**config.mk**
```make
export PLATFORM = ihp-sg13g2
export DESIGN_NAME = regfile_wb_arbiter_flat
export DESIGN_NICKNAME = d
export VERILOG_FILES = /design/src/rtl/regfile_wb_arbiter_if.sv /design/src/rtl/regfile_wb_arbiter.sv /design/src/flat_wrapper.sv
export SDC_FILE = /design/constraint.sdc
export NUM_CORES = 1
export LEC_CHECK = 0
export BUFFER_PORTS_ARGS = -buffer_cell sg13g2_buf_2
export CAP_MARGIN = 0
export CORE_MARGIN = 20
export CORE_UTILIZATION = 41
export CTS_CLUSTER_DIAMETER = 120
export DETAILED_ROUTE_END_ITERATION = 8
export PLACE_DENSITY = 0.71
export SLEW_MARGIN = 20
export SYNTH_ARGS = -nofsm -noshare
export SYNTH_HDL_FRONTEND = slang
export SYNTH_SLANG_ARGS = --single-unit
```
**constraint.sdc**
```tcl
create_clock -name clk -period 3.85 [get_ports clk]
set_input_delay 0.5775 -clock clk [delete_from_list [all_inputs] [get_ports clk]]
set_output_delay 0.5775 -clock clk [all_outputs]
set_load 0.02 [all_outputs]
```
**src/rtl/regfile_wb_arbiter_if.sv**
```systemverilog
// Write-back request bundle for the two sources sharing the RF write port.
// master: requester side (valid/addr/data out, ready in); slave: arbiter side.
interface regfile_wb_arbiter_if #(
  parameter int RF_ADDR_LEN = 5,
  parameter int RF_DATA_LEN = 32
);
  logic                   wb0_valid;
  logic [RF_ADDR_LEN-1:0] wb0_addr;
  logic [RF_DATA_LEN-1:0] wb0_data;
  logic                   wb0_ready;
  logic                   wb1_valid;
  logic [RF_ADDR_LEN-1:0] wb1_addr;
  logic [RF_DATA_LEN-1:0] wb1_data;
  logic                   wb1_ready;

  modport master (
    output wb0_valid, wb0_addr, wb0_data,
    output wb1_valid, wb1_addr, wb1_data,
    input  wb0_ready, wb1_ready
  );

  modport slave (
    input  wb0_valid, wb0_addr, wb0_data,
    input  wb1_valid, wb1_addr, wb1_data,
    output wb0_ready, wb1_ready
  );
endinterface

```
**src/rtl/regfile_wb_arbiter.sv**
```systemverilog
// Round-robin arbiter sharing the register file write port between ALU (0)
// and LSU (1). Ports: clk, rst, flush, wb (slave bundle), w_en/rd_addr/
// rd_write_data to register_file, conflict_cnt (saturating contention count).
module regfile_wb_arbiter #(
  parameter int RF_ADDR_LEN = 5,
  parameter int RF_DATA_LEN = 32,
  parameter int CNT_LEN     = 8
) (
  input  logic                   clk,
  input  logic                   rst,
  input  logic                   flush,
  regfile_wb_arbiter_if.slave    wb,
  output logic                   w_en,
  output logic [RF_ADDR_LEN-1:0] rd_addr,
  output logic [RF_DATA_LEN-1:0] rd_write_data,
  output logic [CNT_LEN-1:0]     conflict_cnt
);

  logic                   g0;
  logic                   g1;
  logic                   both;
  logic                   last_grant_q;
  logic                   last_grant_d;
  logic                   w_en_q;
  logic                   w_en_d;
  logic [RF_ADDR_LEN-1:0] rd_addr_q;
  logic [RF_ADDR_LEN-1:0] rd_addr_d;
  logic [RF_DATA_LEN-1:0] rd_data_q;
  logic [RF_DATA_LEN-1:0] rd_data_d;
  logic [CNT_LEN-1:0]     cnt_q;
  logic [CNT_LEN-1:0]     cnt_d;

  // Under contention the requester that did not win last is served.
  always_comb begin
    both = wb.wb0_valid & wb.wb1_valid;
    g0 = ~flush & wb.wb0_valid
       & (~wb.wb1_valid | last_grant_q);
    g1 = ~flush & wb.wb1_valid
       & (~wb.wb0_valid | ~last_grant_q);
  end

  assign wb.wb0_ready = g0;
  assign wb.wb1_ready = g1;

  always_comb begin
    last_grant_d = last_grant_q;
    w_en_d       = 1'b0;
    rd_addr_d    = rd_addr_q;
    rd_data_d    = rd_data_q;
    cnt_d        = cnt_q;
    unique case (1'b1)
      g0: begin
        last_grant_d = 1'b0;
        w_en_d       = |wb.wb0_addr;
        rd_addr_d    = wb.wb0_addr;
        rd_data_d    = wb.wb0_data;
      end
      g1: begin
        last_grant_d = 1'b1;
        w_en_d       = |wb.wb1_addr;
        rd_addr_d    = wb.wb1_addr;
        rd_data_d    = wb.wb1_data;
      end
      default: ;
    endcase
    if (both && cnt_q != {CNT_LEN{1'b1}})
      cnt_d = cnt_q + 1'b1;
  end

  always_ff @(posedge clk or posedge rst) begin
    if (rst) begin
      last_grant_q <= 1'b1;
      w_en_q       <= 1'b0;
      rd_addr_q    <= '0;
      rd_data_q    <= '0;
      cnt_q        <= '0;
    end else begin
      last_grant_q <= last_grant_d;
      w_en_q       <= w_en_d;
      rd_addr_q    <= rd_addr_d;
      rd_data_q    <= rd_data_d;
      cnt_q        <= cnt_d;
    end
  end

  assign w_en          = w_en_q;
  assign rd_addr       = rd_addr_q;
  assign rd_write_data = rd_data_q;
  assign conflict_cnt  = cnt_q;

endmodule

```
**src/flat_wrapper.sv**
```systemverilog
// flat-port wrapper written by rule: the top's interface ports become plain ports
module regfile_wb_arbiter_flat 
#(
  parameter int RF_ADDR_LEN = 5,
  parameter int RF_DATA_LEN = 32,
  parameter int CNT_LEN     = 8
)
  (clk, rst, flush, w_en, rd_addr, rd_write_data, conflict_cnt, wb_wb0_valid, wb_wb0_addr, wb_wb0_data, wb_wb1_valid, wb_wb1_addr, wb_wb1_data, wb_wb0_ready, wb_wb1_ready);
  regfile_wb_arbiter_if #(.RF_ADDR_LEN(RF_ADDR_LEN), .RF_DATA_LEN(RF_DATA_LEN)) wb_i ();
  input  logic clk;
  input  logic rst;
  input  logic flush;
  output logic w_en;
  output logic [RF_ADDR_LEN-1:0] rd_addr;
  output logic [RF_DATA_LEN-1:0] rd_write_data;
  output logic [CNT_LEN-1:0] conflict_cnt;
  input wire logic [$bits(wb_i.wb0_valid)-1:0] wb_wb0_valid;
  input wire logic [$bits(wb_i.wb0_addr)-1:0] wb_wb0_addr;
  input wire logic [$bits(wb_i.wb0_data)-1:0] wb_wb0_data;
  input wire logic [$bits(wb_i.wb1_valid)-1:0] wb_wb1_valid;
  input wire logic [$bits(wb_i.wb1_addr)-1:0] wb_wb1_addr;
  input wire logic [$bits(wb_i.wb1_data)-1:0] wb_wb1_data;
  output wire logic [$bits(wb_i.wb0_ready)-1:0] wb_wb0_ready;
  output wire logic [$bits(wb_i.wb1_ready)-1:0] wb_wb1_ready;
  assign wb_i.wb0_valid = wb_wb0_valid;
  assign wb_i.wb0_addr = wb_wb0_addr;
  assign wb_i.wb0_data = wb_wb0_data;
  assign wb_i.wb1_valid = wb_wb1_valid;
  assign wb_i.wb1_addr = wb_wb1_addr;
  assign wb_i.wb1_data = wb_wb1_data;
  assign wb_wb0_ready = wb_i.wb0_ready;
  assign wb_wb1_ready = wb_i.wb1_ready;
  regfile_wb_arbiter #(.RF_ADDR_LEN(RF_ADDR_LEN), .RF_DATA_LEN(RF_DATA_LEN), .CNT_LEN(CNT_LEN)) u_core (.clk(clk), .rst(rst), .flush(flush), .wb(wb_i), .w_en(w_en), .rd_addr(rd_addr), .rd_write_data(rd_write_data), .conflict_cnt(conflict_cnt));
endmodule
```
**Word-level counts from Yosys, hierarchy flattened**

Index checks and enable logic that the tools add are counted.

- Flip-flop bits (word level): 47
- Bits in latches: 0
- Bits in writable memories: 0
- Memory bits (read-only): 0
- Input bits: 79
- Word-level logic and storage cells: 26
- Memories: 0

- Add/subtract/negate cells: 1
- Multipliers: 0
- Div/mod/pow operators: 0
- Magnitude comparators: 0
- Eq/ne operators: 1
- Shift-type cells: 0
- Multiplexer cells: 4
- Bitwise gates (word level): 11
- Reduce and logical (&&, ||, !) cells: 4

Operator list:

| operator | number |
|---|---|
| $pmux W32 S2 | 1 |
| $pmux W5 S2 | 1 |
| $reduce_or A5 Y1 | 2 |
| $add A8 B1 Y8 const B | 1 |
| $ne A8 B8 Y1 const B | 1 |
| $and A1 B1 Y1 | 5 |
| $not A1 Y1 | 4 |
| $pmux W1 S2 | 2 |
| $or A1 B1 Y1 | 2 |
| $reduce_bool A2 Y1 | 1 |
| $logic_and A1 B1 Y1 | 1 |

**Depth between registers and ports, before layout**

Gate-level depths: netlist (run 1).

- Word-level depth: 4
- Depth in mapped cells: 5
- Gate-level depth less buffers: 3

**Least setup slack after synthesis (run 1)**

No wires, ideal clock.

- Path type: in2out
- From: input wb_wb0_valid
- To: output wb_wb0_ready
- Arrival time: 1.002 ns
- Data required time: 3.273 ns
- Slack: 2.270 ns
- Stages on the path: 4
- Buffers on the path: 2
- Cells stage by stage: nor2b_2 > buf_4 > buf_8 > and2_1

- Cells in the longest elaborated chain, start to end: 2

RTL lines:

| element | RTL line | RTL |
|---|---|---|
| from (decl) | flat_wrapper.sv:17 | `input wire logic [$bits(wb_i.wb0_valid)-1:0] wb_wb0_valid;` |
| $and A1 B1 Y1 | regfile_wb_arbiter.sv:36 | `g0 = ~flush & wb.wb0_valid` |
| $and A1 B1 Y1 | regfile_wb_arbiter.sv:37 | `& (~wb.wb1_valid \| last_grant_q);` |
| to (decl) | flat_wrapper.sv:23 | `output wire logic [$bits(wb_i.wb0_ready)-1:0] wb_wb0_ready;` |

No other way between the ends.

**Final worst setup path (run 1)**

- From: input flush
- To: output wb_wb0_ready

- Cells in the longest elaborated chain, start to end: 3

RTL lines:

| element | RTL line | RTL |
|---|---|---|
| from (decl) | flat_wrapper.sv:12 | `input logic flush;` |
| $not A1 Y1 | regfile_wb_arbiter.sv:36 |  |
| $and A1 B1 Y1 | regfile_wb_arbiter.sv:36 |  |
| $and A1 B1 Y1 | regfile_wb_arbiter.sv:37 |  |

No other way between the ends.

==> impl_metrics.env, run 1 <==
export IMPL_cts_tree="done"
export IMPL_grt_usage_pct=7.80
export IMPL_synth_most_common_cell="nand3_1"
export IMPL_area_growth_pct=30.2
export IMPL_cap_violations=0
export IMPL_cts_sinks=47
export IMPL_netlist_area_leader_share_pct=52.9
export IMPL_synth_top_area_cell="dfrbpq_1"
export IMPL_n_antenna_cell=0
export IMPL_worstSkewPairLatency_ns=0.23
export IMPL_period_share_pct=45.5
export IMPL_max_freq_mhz=571
export IMPL_yosys_top_cells_area="dfrbpq_1 53%, nand3_1 23%, o21ai_1 8.1%"
export IMPL_fill_cells=601
export IMPL_period_minus_slack_ns=1.75
export IMPL_syn_area_mm2=0.00435
export IMPL_ir_worst_vdd_v=0.00193
export IMPL_ant_nets=0
export IMPL_start_util_pct=43.1
export IMPL_rsz0062_at_grt="false"
export IMPL_drive_above_1_share_pct=33.3
export IMPL_slew_headroom_pct=87.9
export IMPL_synth_seq_area_share_pct=52.9
export IMPL_post_synth_inst_count=263
export IMPL_hold_viol=0
export IMPL_die_area_mm2=0.0205
export IMPL_design_portCount=127
export IMPL_critPathRequiredTime_ns=3.27
export IMPL_synth_net_count=342
export IMPL_drv_fanout=0
export IMPL_cp_max_fo=8
export IMPL_grt_pass1_vias=2547
export IMPL_yosys_warnings=1
export IMPL_power_leakage_nw=304
export IMPL_cp_end_kind="output pin"
export IMPL_min_path_type="register to register"
export IMPL_r2r_slack_ns=2.52
export IMPL_worst_setup_path_start_kind="primary input"
export IMPL_cts_made_buffers=9
export IMPL_setup_tns_ns=0
export IMPL_status="complete, no violations"
export IMPL_critPathArrivalTime_ns=1.17
export IMPL_avgSynthCellArea_um2=16.6
export IMPL_grt_overflow=0
export IMPL_io_buffers=126
export IMPL_critical_path_class="primary input to output pin"
export IMPL_vias=2445
export IMPL_pre_cts_slack_ns=2.02
export IMPL_cts_max_level=3
export IMPL_wl_per_cell_um=28.1
export IMPL_slew_violations=0
export IMPL_clkTransAtPathRegs_ns=0.04
export IMPL_cts_max_path_buffers=2
export IMPL_vias_per_cell=5.89
export IMPL_hold_buffers=0
export IMPL_cts_setup_buffers=0
export IMPL_synth_seq_cells=47
export IMPL_fp_dieH_um=143
export IMPL_antenna_found_initial=0
export IMPL_synth_cell_type_count=22
export IMPL_wl_um=11700
export IMPL_fin_skew_ns=0.00640
export IMPL_nets=495
export IMPL_drtPass1Iterations=4
export IMPL_tightest_slew_ns=0.304
export IMPL_dpl_hpwl_um=9800
export IMPL_core_area_mm2=0.0101
export IMPL_synth_ff_type="dfrbpq_1"
export IMPL_fp_dieW_um=143
export IMPL_grt_pass1_wl_um=17200
export IMPL_place_gp_congestion=0.558
export IMPL_drtIter0Drc=187
export IMPL_cts_resized=0
export IMPL_grt_max_degree=9
export IMPL_p_per_area_mw_per_mm2=226
export IMPL_cts_root_buf="buf_4"
export IMPL_drc=0
export IMPL_num_rows=26
export IMPL_setup_viol=0
export IMPL_synthTopCellsByCount="111 x nand3_1, 47 x dfrbpq_1, 39 x o21ai_1"
export IMPL_finalWorstSetupSlack_ns=2.10
export IMPL_nWellTaps=0
worst max-delay path: stages:
cell	delay, ns
buf_2	0.07
buf_1	0.14
nor2b_2	0.16
and2_1	0.12
buf_2	0.10
cells by family (layout without fill, tap and decap cells):
kind of cell	Yosys count	after routing	share of synthesized area [%]
DFF	47	47	52.9
buffers and inverters	27	179	6.25
and+or+nand+nor	138	138	29.3
AOI/OAI and AO/OA	48	48	10.3
muxes	3	3	1.25
power breakdown:
group / switching (W) / internal [W]
Combinational: 0.000160 / 0.000115
Clock: 0.000104 / 0.0000867
Sequential: 0.0000422 / 0.000771
Total: 0.000307 / 0.000973
cell usage in the layout (no fill, tap or decap), types with 4 or more instances in the layout:
| master | Yosys | layout |
|---|---|---|
| a21oi_1 | 6 | 6 |
| buf_1 | 7 | 40 |
| buf_2 | 11 | 126 |
| buf_4 | 4 | 9 |
| dfrbpq_1 | 47 | 47 |
| inv_1 | 3 | 4 |
| nand2_1 | 4 | 4 |
| nand2b_1 | 4 | 4 |
| nand3_1 | 111 | 111 |
| nor2_1 | 4 | 4 |
| o21ai_1 | 39 | 39 |
cell type report:
cell class                 instances  area, um2  share of cell area, %
clock inverter                     1       5.44                 0.0961
clock buffer                       9        131                   2.31
inverter                           3       16.3                  0.288
multi-input combinational        189       1780                   31.4
timing repair buffer             166       1430                   25.3
sequential                        47       2300                   40.6
sequential cells by signal, indices dropped and copies added (netlist names):
name and cells:
u_core.rd_write_data 32, u_core.conflict_cnt 8, u_core.last_grant_q 1, u_core.rd_addr 5, u_core.w_en 1
metal layers:
metal / part of all wire, % / vias to the layer above / global-route usage [%] / wire length (um)
Metal2: 55 / 1094 / 19.5 / 6400
Metal5: 0 / - / 0 / 0
Metal3: 43 / 47 / 12.5 / 5080
Metal1: - / 1304 / - / -
Metal4: 1.7 / 0 / 0 / 199
metrics by stage:
stage | std cells | total power (W) | cell area [um2] | utilization [%] | hold slack, ns
2_1_floorplan | 263 | 0.000966 | 4350 | - | 0.284
3_3_place_gp | 405 | 0.00109 | 5530 | 54.8 | 0.294
3_5_place_dp | 405 | 0.00110 | 5530 | 54.8 | 0.300
4_1_cts | 415 | 0.00129 | 5670 | 56.1 | 0.315
5_1_grt | 415 | 0.00134 | 5670 | 56.1 | 0.338
6_report | 415 | 0.00128 | 5670 | 56.1 | 0.315
worst paths after layout:
kind,start,to,cells after the start
worst max-delay path,flush,wb_wb0_ready,5
worst min-delay path,u_core.conflict_cnt[0]$_DFFE_PP0P_,u_core.conflict_cnt[0]$_DFFE_PP0P_,2
worst max register to register,u_core.last_grant_q$_DFFE_PP1P_,u_core.rd_write_data[4]$_DFFE_PP0P_,7
worst min register to register,u_core.conflict_cnt[0]$_DFFE_PP0P_,u_core.conflict_cnt[0]$_DFFE_PP0P_,2
max in group asynchronous,rst,u_core.rd_write_data[21]$_DFFE_PP0P_,4
min in group asynchronous,rst,u_core.rd_addr[1]$_DFFE_PP0P_,2
Power figures use the tool's default switching activity.
==> run 2: changes to the inputs <==
--- a/config.mk
+++ b/config.mk
@@ -5,13 +5,14 @@
 export SDC_FILE = /design/constraint.sdc
 export NUM_CORES = 1
 export LEC_CHECK = 0
+export ABC_AREA = 1
 export BUFFER_PORTS_ARGS = -buffer_cell sg13g2_buf_2
 export CAP_MARGIN = 0
 export CORE_MARGIN = 20
 export CORE_UTILIZATION = 41
 export CTS_CLUSTER_DIAMETER = 120
 export DETAILED_ROUTE_END_ITERATION = 8
-export PLACE_DENSITY = 0.71
+export PLACE_DENSITY = 0.75
 export SLEW_MARGIN = 20
 export SYNTH_ARGS = -nofsm -noshare
 export SYNTH_HDL_FRONTEND = slang
==> constraint.sdc (replaced) <==
create_clock -name clk -period 1.6 [get_ports clk]
set_input_delay 0.24 -clock clk [delete_from_list [all_inputs] [get_ports clk]]
set_output_delay 0.24 -clock clk [all_outputs]
set_load 0.02 [all_outputs]
==> impl_metrics.env, run 2 <==
export IMPL_drc=0
export IMPL_vias=2149
export IMPL_n_antenna_cell=0
export IMPL_crit_chain="nand2_1 > nand3_1 > inv_2 > nor2_2 > buf_2 > buf_1 > nand2_2 > nand3_1"
export IMPL_multi_input_area_mm2=0.00167
export IMPL_worstSkewPairLatency_ns=0.23
export IMPL_critPathTopFamily="buffers and inverters"
export IMPL_design_portCount=127
export IMPL_grt_pass1_wl_um=15500
export IMPL_hold_viol=0
export IMPL_cap_violations=0
export IMPL_antenna_found_initial=0
export IMPL_syn_area_mm2=0.00428
export IMPL_yosys_warnings=1
export IMPL_seqCellArea_mm2=0.00230
export IMPL_cts_tree="done"
export IMPL_num_rows=26
export IMPL_synth_ff_type="dfrbpq_1"
export IMPL_place_gp_congestion=0.565
export IMPL_synth_most_common_cell="nand2_1"
export IMPL_cpMostUsedCell="nand3_1"
export IMPL_slew_headroom_pct=90.0
export IMPL_hold_buffers=0
export IMPL_layout_common_cells="130 x buf_2, 96 x nand2_1, 47 x dfrbpq_1, 40 x nand3_1, 32 x nand2_2"
export IMPL_wl_per_cell_um=26.0
export IMPL_finalWorstSetupSlack_ns=0.502
export IMPL_period_minus_slack_ns=1.10
export IMPL_critical_path_class="register to register"
export IMPL_cts_sinks=47
export IMPL_power_leakage_nw=315
export IMPL_drv_fanout=0
export IMPL_status="complete, no violations"
export IMPL_cts_setup_buffers=0
export IMPL_pre_cts_slack_ns=0.388
export IMPL_cts_made_buffers=9
export IMPL_yosys_top_cells_area="dfrbpq_1 54%, nand2_1 16%, nand3_1 8.5%"
export IMPL_grt_usage_pct=7.10
export IMPL_synth_seq_cells=47
export IMPL_ir_worst_vdd_v=0.00987
export IMPL_nets=488
export IMPL_max_stage_delay_ns=0.19
export IMPL_cts_root_buf="buf_4"
export IMPL_layout_commonest_cell="buf_2"
export IMPL_fp_dieH_um=142
export IMPL_rsz0062_at_grt="false"
export IMPL_ant_nets=0
export IMPL_worst_path_buf_inv=3
export IMPL_cts_resized=0
export IMPL_synthTopCellsByCount="96 x nand2_1, 47 x dfrbpq_1, 40 x nand3_1"
export IMPL_setup_tns_ns=0
export IMPL_setup_viol=0
export IMPL_post_synth_inst_count=261
export IMPL_drtIter0Drc=100
export IMPL_slew_violations=0
export IMPL_tightest_slew_ns=0.251
export IMPL_clkTransAtPathRegs_ns=0.05
export IMPL_dpl_hpwl_um=9010
export IMPL_worst_setup_path_start_kind="register"
export IMPL_io_buffers=126
export IMPL_vias_per_cell=5.27
export IMPL_wl_um=10600
export IMPL_drive_above_1_share_pct=43.6
export IMPL_synth_cell_type_count=25
export IMPL_slowest_stage="dfrbpq_1"
export IMPL_period_share_pct=68.6
export IMPL_largest_reg_flops=32
export IMPL_cp_end_kind="register"
export IMPL_critPathArrivalTime_ns=1.21
export IMPL_p_per_area_mw_per_mm2=580
export IMPL_fill_cells=574
export IMPL_die_area_mm2=0.0202
export IMPL_area_growth_pct=28.1
export IMPL_critPathRequiredTime_ns=1.71
export IMPL_fp_dieW_um=142
export IMPL_nWellTaps=0
export IMPL_cp_max_fo=8
export IMPL_grt_pass1_vias=2241
export IMPL_cts_max_path_buffers=2
export IMPL_fin_skew_ns=0.00434
export IMPL_grt_max_degree=9
export IMPL_grt_overflow=0
export IMPL_min_path_type="primary input to register"
export IMPL_synth_net_count=340
export IMPL_avgSynthCellArea_um2=16.4
export IMPL_synth_seq_area_share_pct=53.8
export IMPL_max_freq_mhz=911
export IMPL_synth_top_area_cell="dfrbpq_1"
export IMPL_drtPass1Iterations=4
export IMPL_netlist_area_leader_share_pct=53.8
export IMPL_core_area_mm2=0.0100
export IMPL_start_util_pct=42.8
export IMPL_cts_max_level=3
## run 2: per-stage QoR
| stage | utilization (%) | power [W] | cell area (um2) | hold WS [ns] | std cells |
|---|---|---|---|---|---|
| 2_1_floorplan | - | 0.00244 | 4280 | 0.306 | 261 |
| 5_1_grt | 54.8 | 0.00332 | 5480 | 0.178 | 408 |
| 4_1_cts | 54.8 | 0.00321 | 5480 | 0.186 | 408 |
| 6_report | 54.8 | 0.00318 | 5480 | 0.200 | 408 |
| 3_3_place_gp | 53.4 | 0.00273 | 5350 | 0.295 | 398 |
| 3_5_place_dp | 53.4 | 0.00275 | 5350 | 0.300 | 398 |
## run 2: final timing paths
kind / cells after the start / slack [ns] / start / end
min in group asynchronous: 2 / 0.36 / rst / u_core.rd_write_data[20]$_DFFE_PP0P_
min: 3 / 0.20 / wb_wb0_data[25] / u_core.rd_write_data[25]$_DFFE_PP0P_
max in group asynchronous: 4 / 0.86 / rst / u_core.conflict_cnt[7]$_DFFE_PP0P_
max: 8 / 0.50 / u_core.last_grant_q$_DFFE_PP1P_ / u_core.rd_write_data[19]$_DFFE_PP0P_
max reg2reg: 8 / 0.50 / u_core.last_grant_q$_DFFE_PP1P_ / u_core.rd_write_data[19]$_DFFE_PP0P_
min reg2reg: 2 / 0.31 / u_core.rd_write_data[22]$_DFFE_PP0P_ / u_core.rd_write_data[22]$_DFFE_PP0P_
## run 2: final cells by class
cell class	instances	share of cell area [%]
Sequential cell	47	42.0
Multi-Input combinational cell	192	30.4
Timing Repair Buffer	149	24.0
Clock buffer	9	2.38
Inverter	10	1.06
Clock inverter	1	0.0993
## run 2: cells by family (layout without fill, tap and decap cells)
| group | Yosys count | after routing | share of synthesized area [%] |
|---|---|---|---|
| and+or+nand+nor | 181 | 181 | 36.0 |
| DFF | 47 | 47 | 53.8 |
| buffers and inverters | 22 | 169 | 7.21 |
| AOI/OAI and AO/OA | 7 | 7 | 1.61 |
| xor gates and xnor gates | 4 | 4 | 1.36 |
## run 2: metal layers
metal   vias to the layer above  GRT usage, %  wire length (um)
Metal2                      957          16.9              5290
Metal5                        -             0                24
Metal3                       24          12.1              5180
Metal1                     1164             -                 -
Metal4                        4             0               112
## run 2: worst register-to-register path, stage by stage (launching register included)
cell and delay (ns):
dfrbpq_1 0.19, nand2_1 0.06, nand3_1 0.08, inv_2 0.08
nor2_2 0.14, buf_2 0.19, buf_1 0.15, nand2_2 0.06
nand3_1 0.03
## run 2: report_power, final
| part | internal (W) | switching (W) | total, W |
|---|---|---|---|
| clock | 0.000209 | 0.000251 | 0.000460 |
| combinational | 0.000302 | 0.000406 | 0.000709 |
| sequential | 0.00189 | 0.000117 | 0.00201 |
| total | 0.00240 | 0.000774 | 0.00318 |
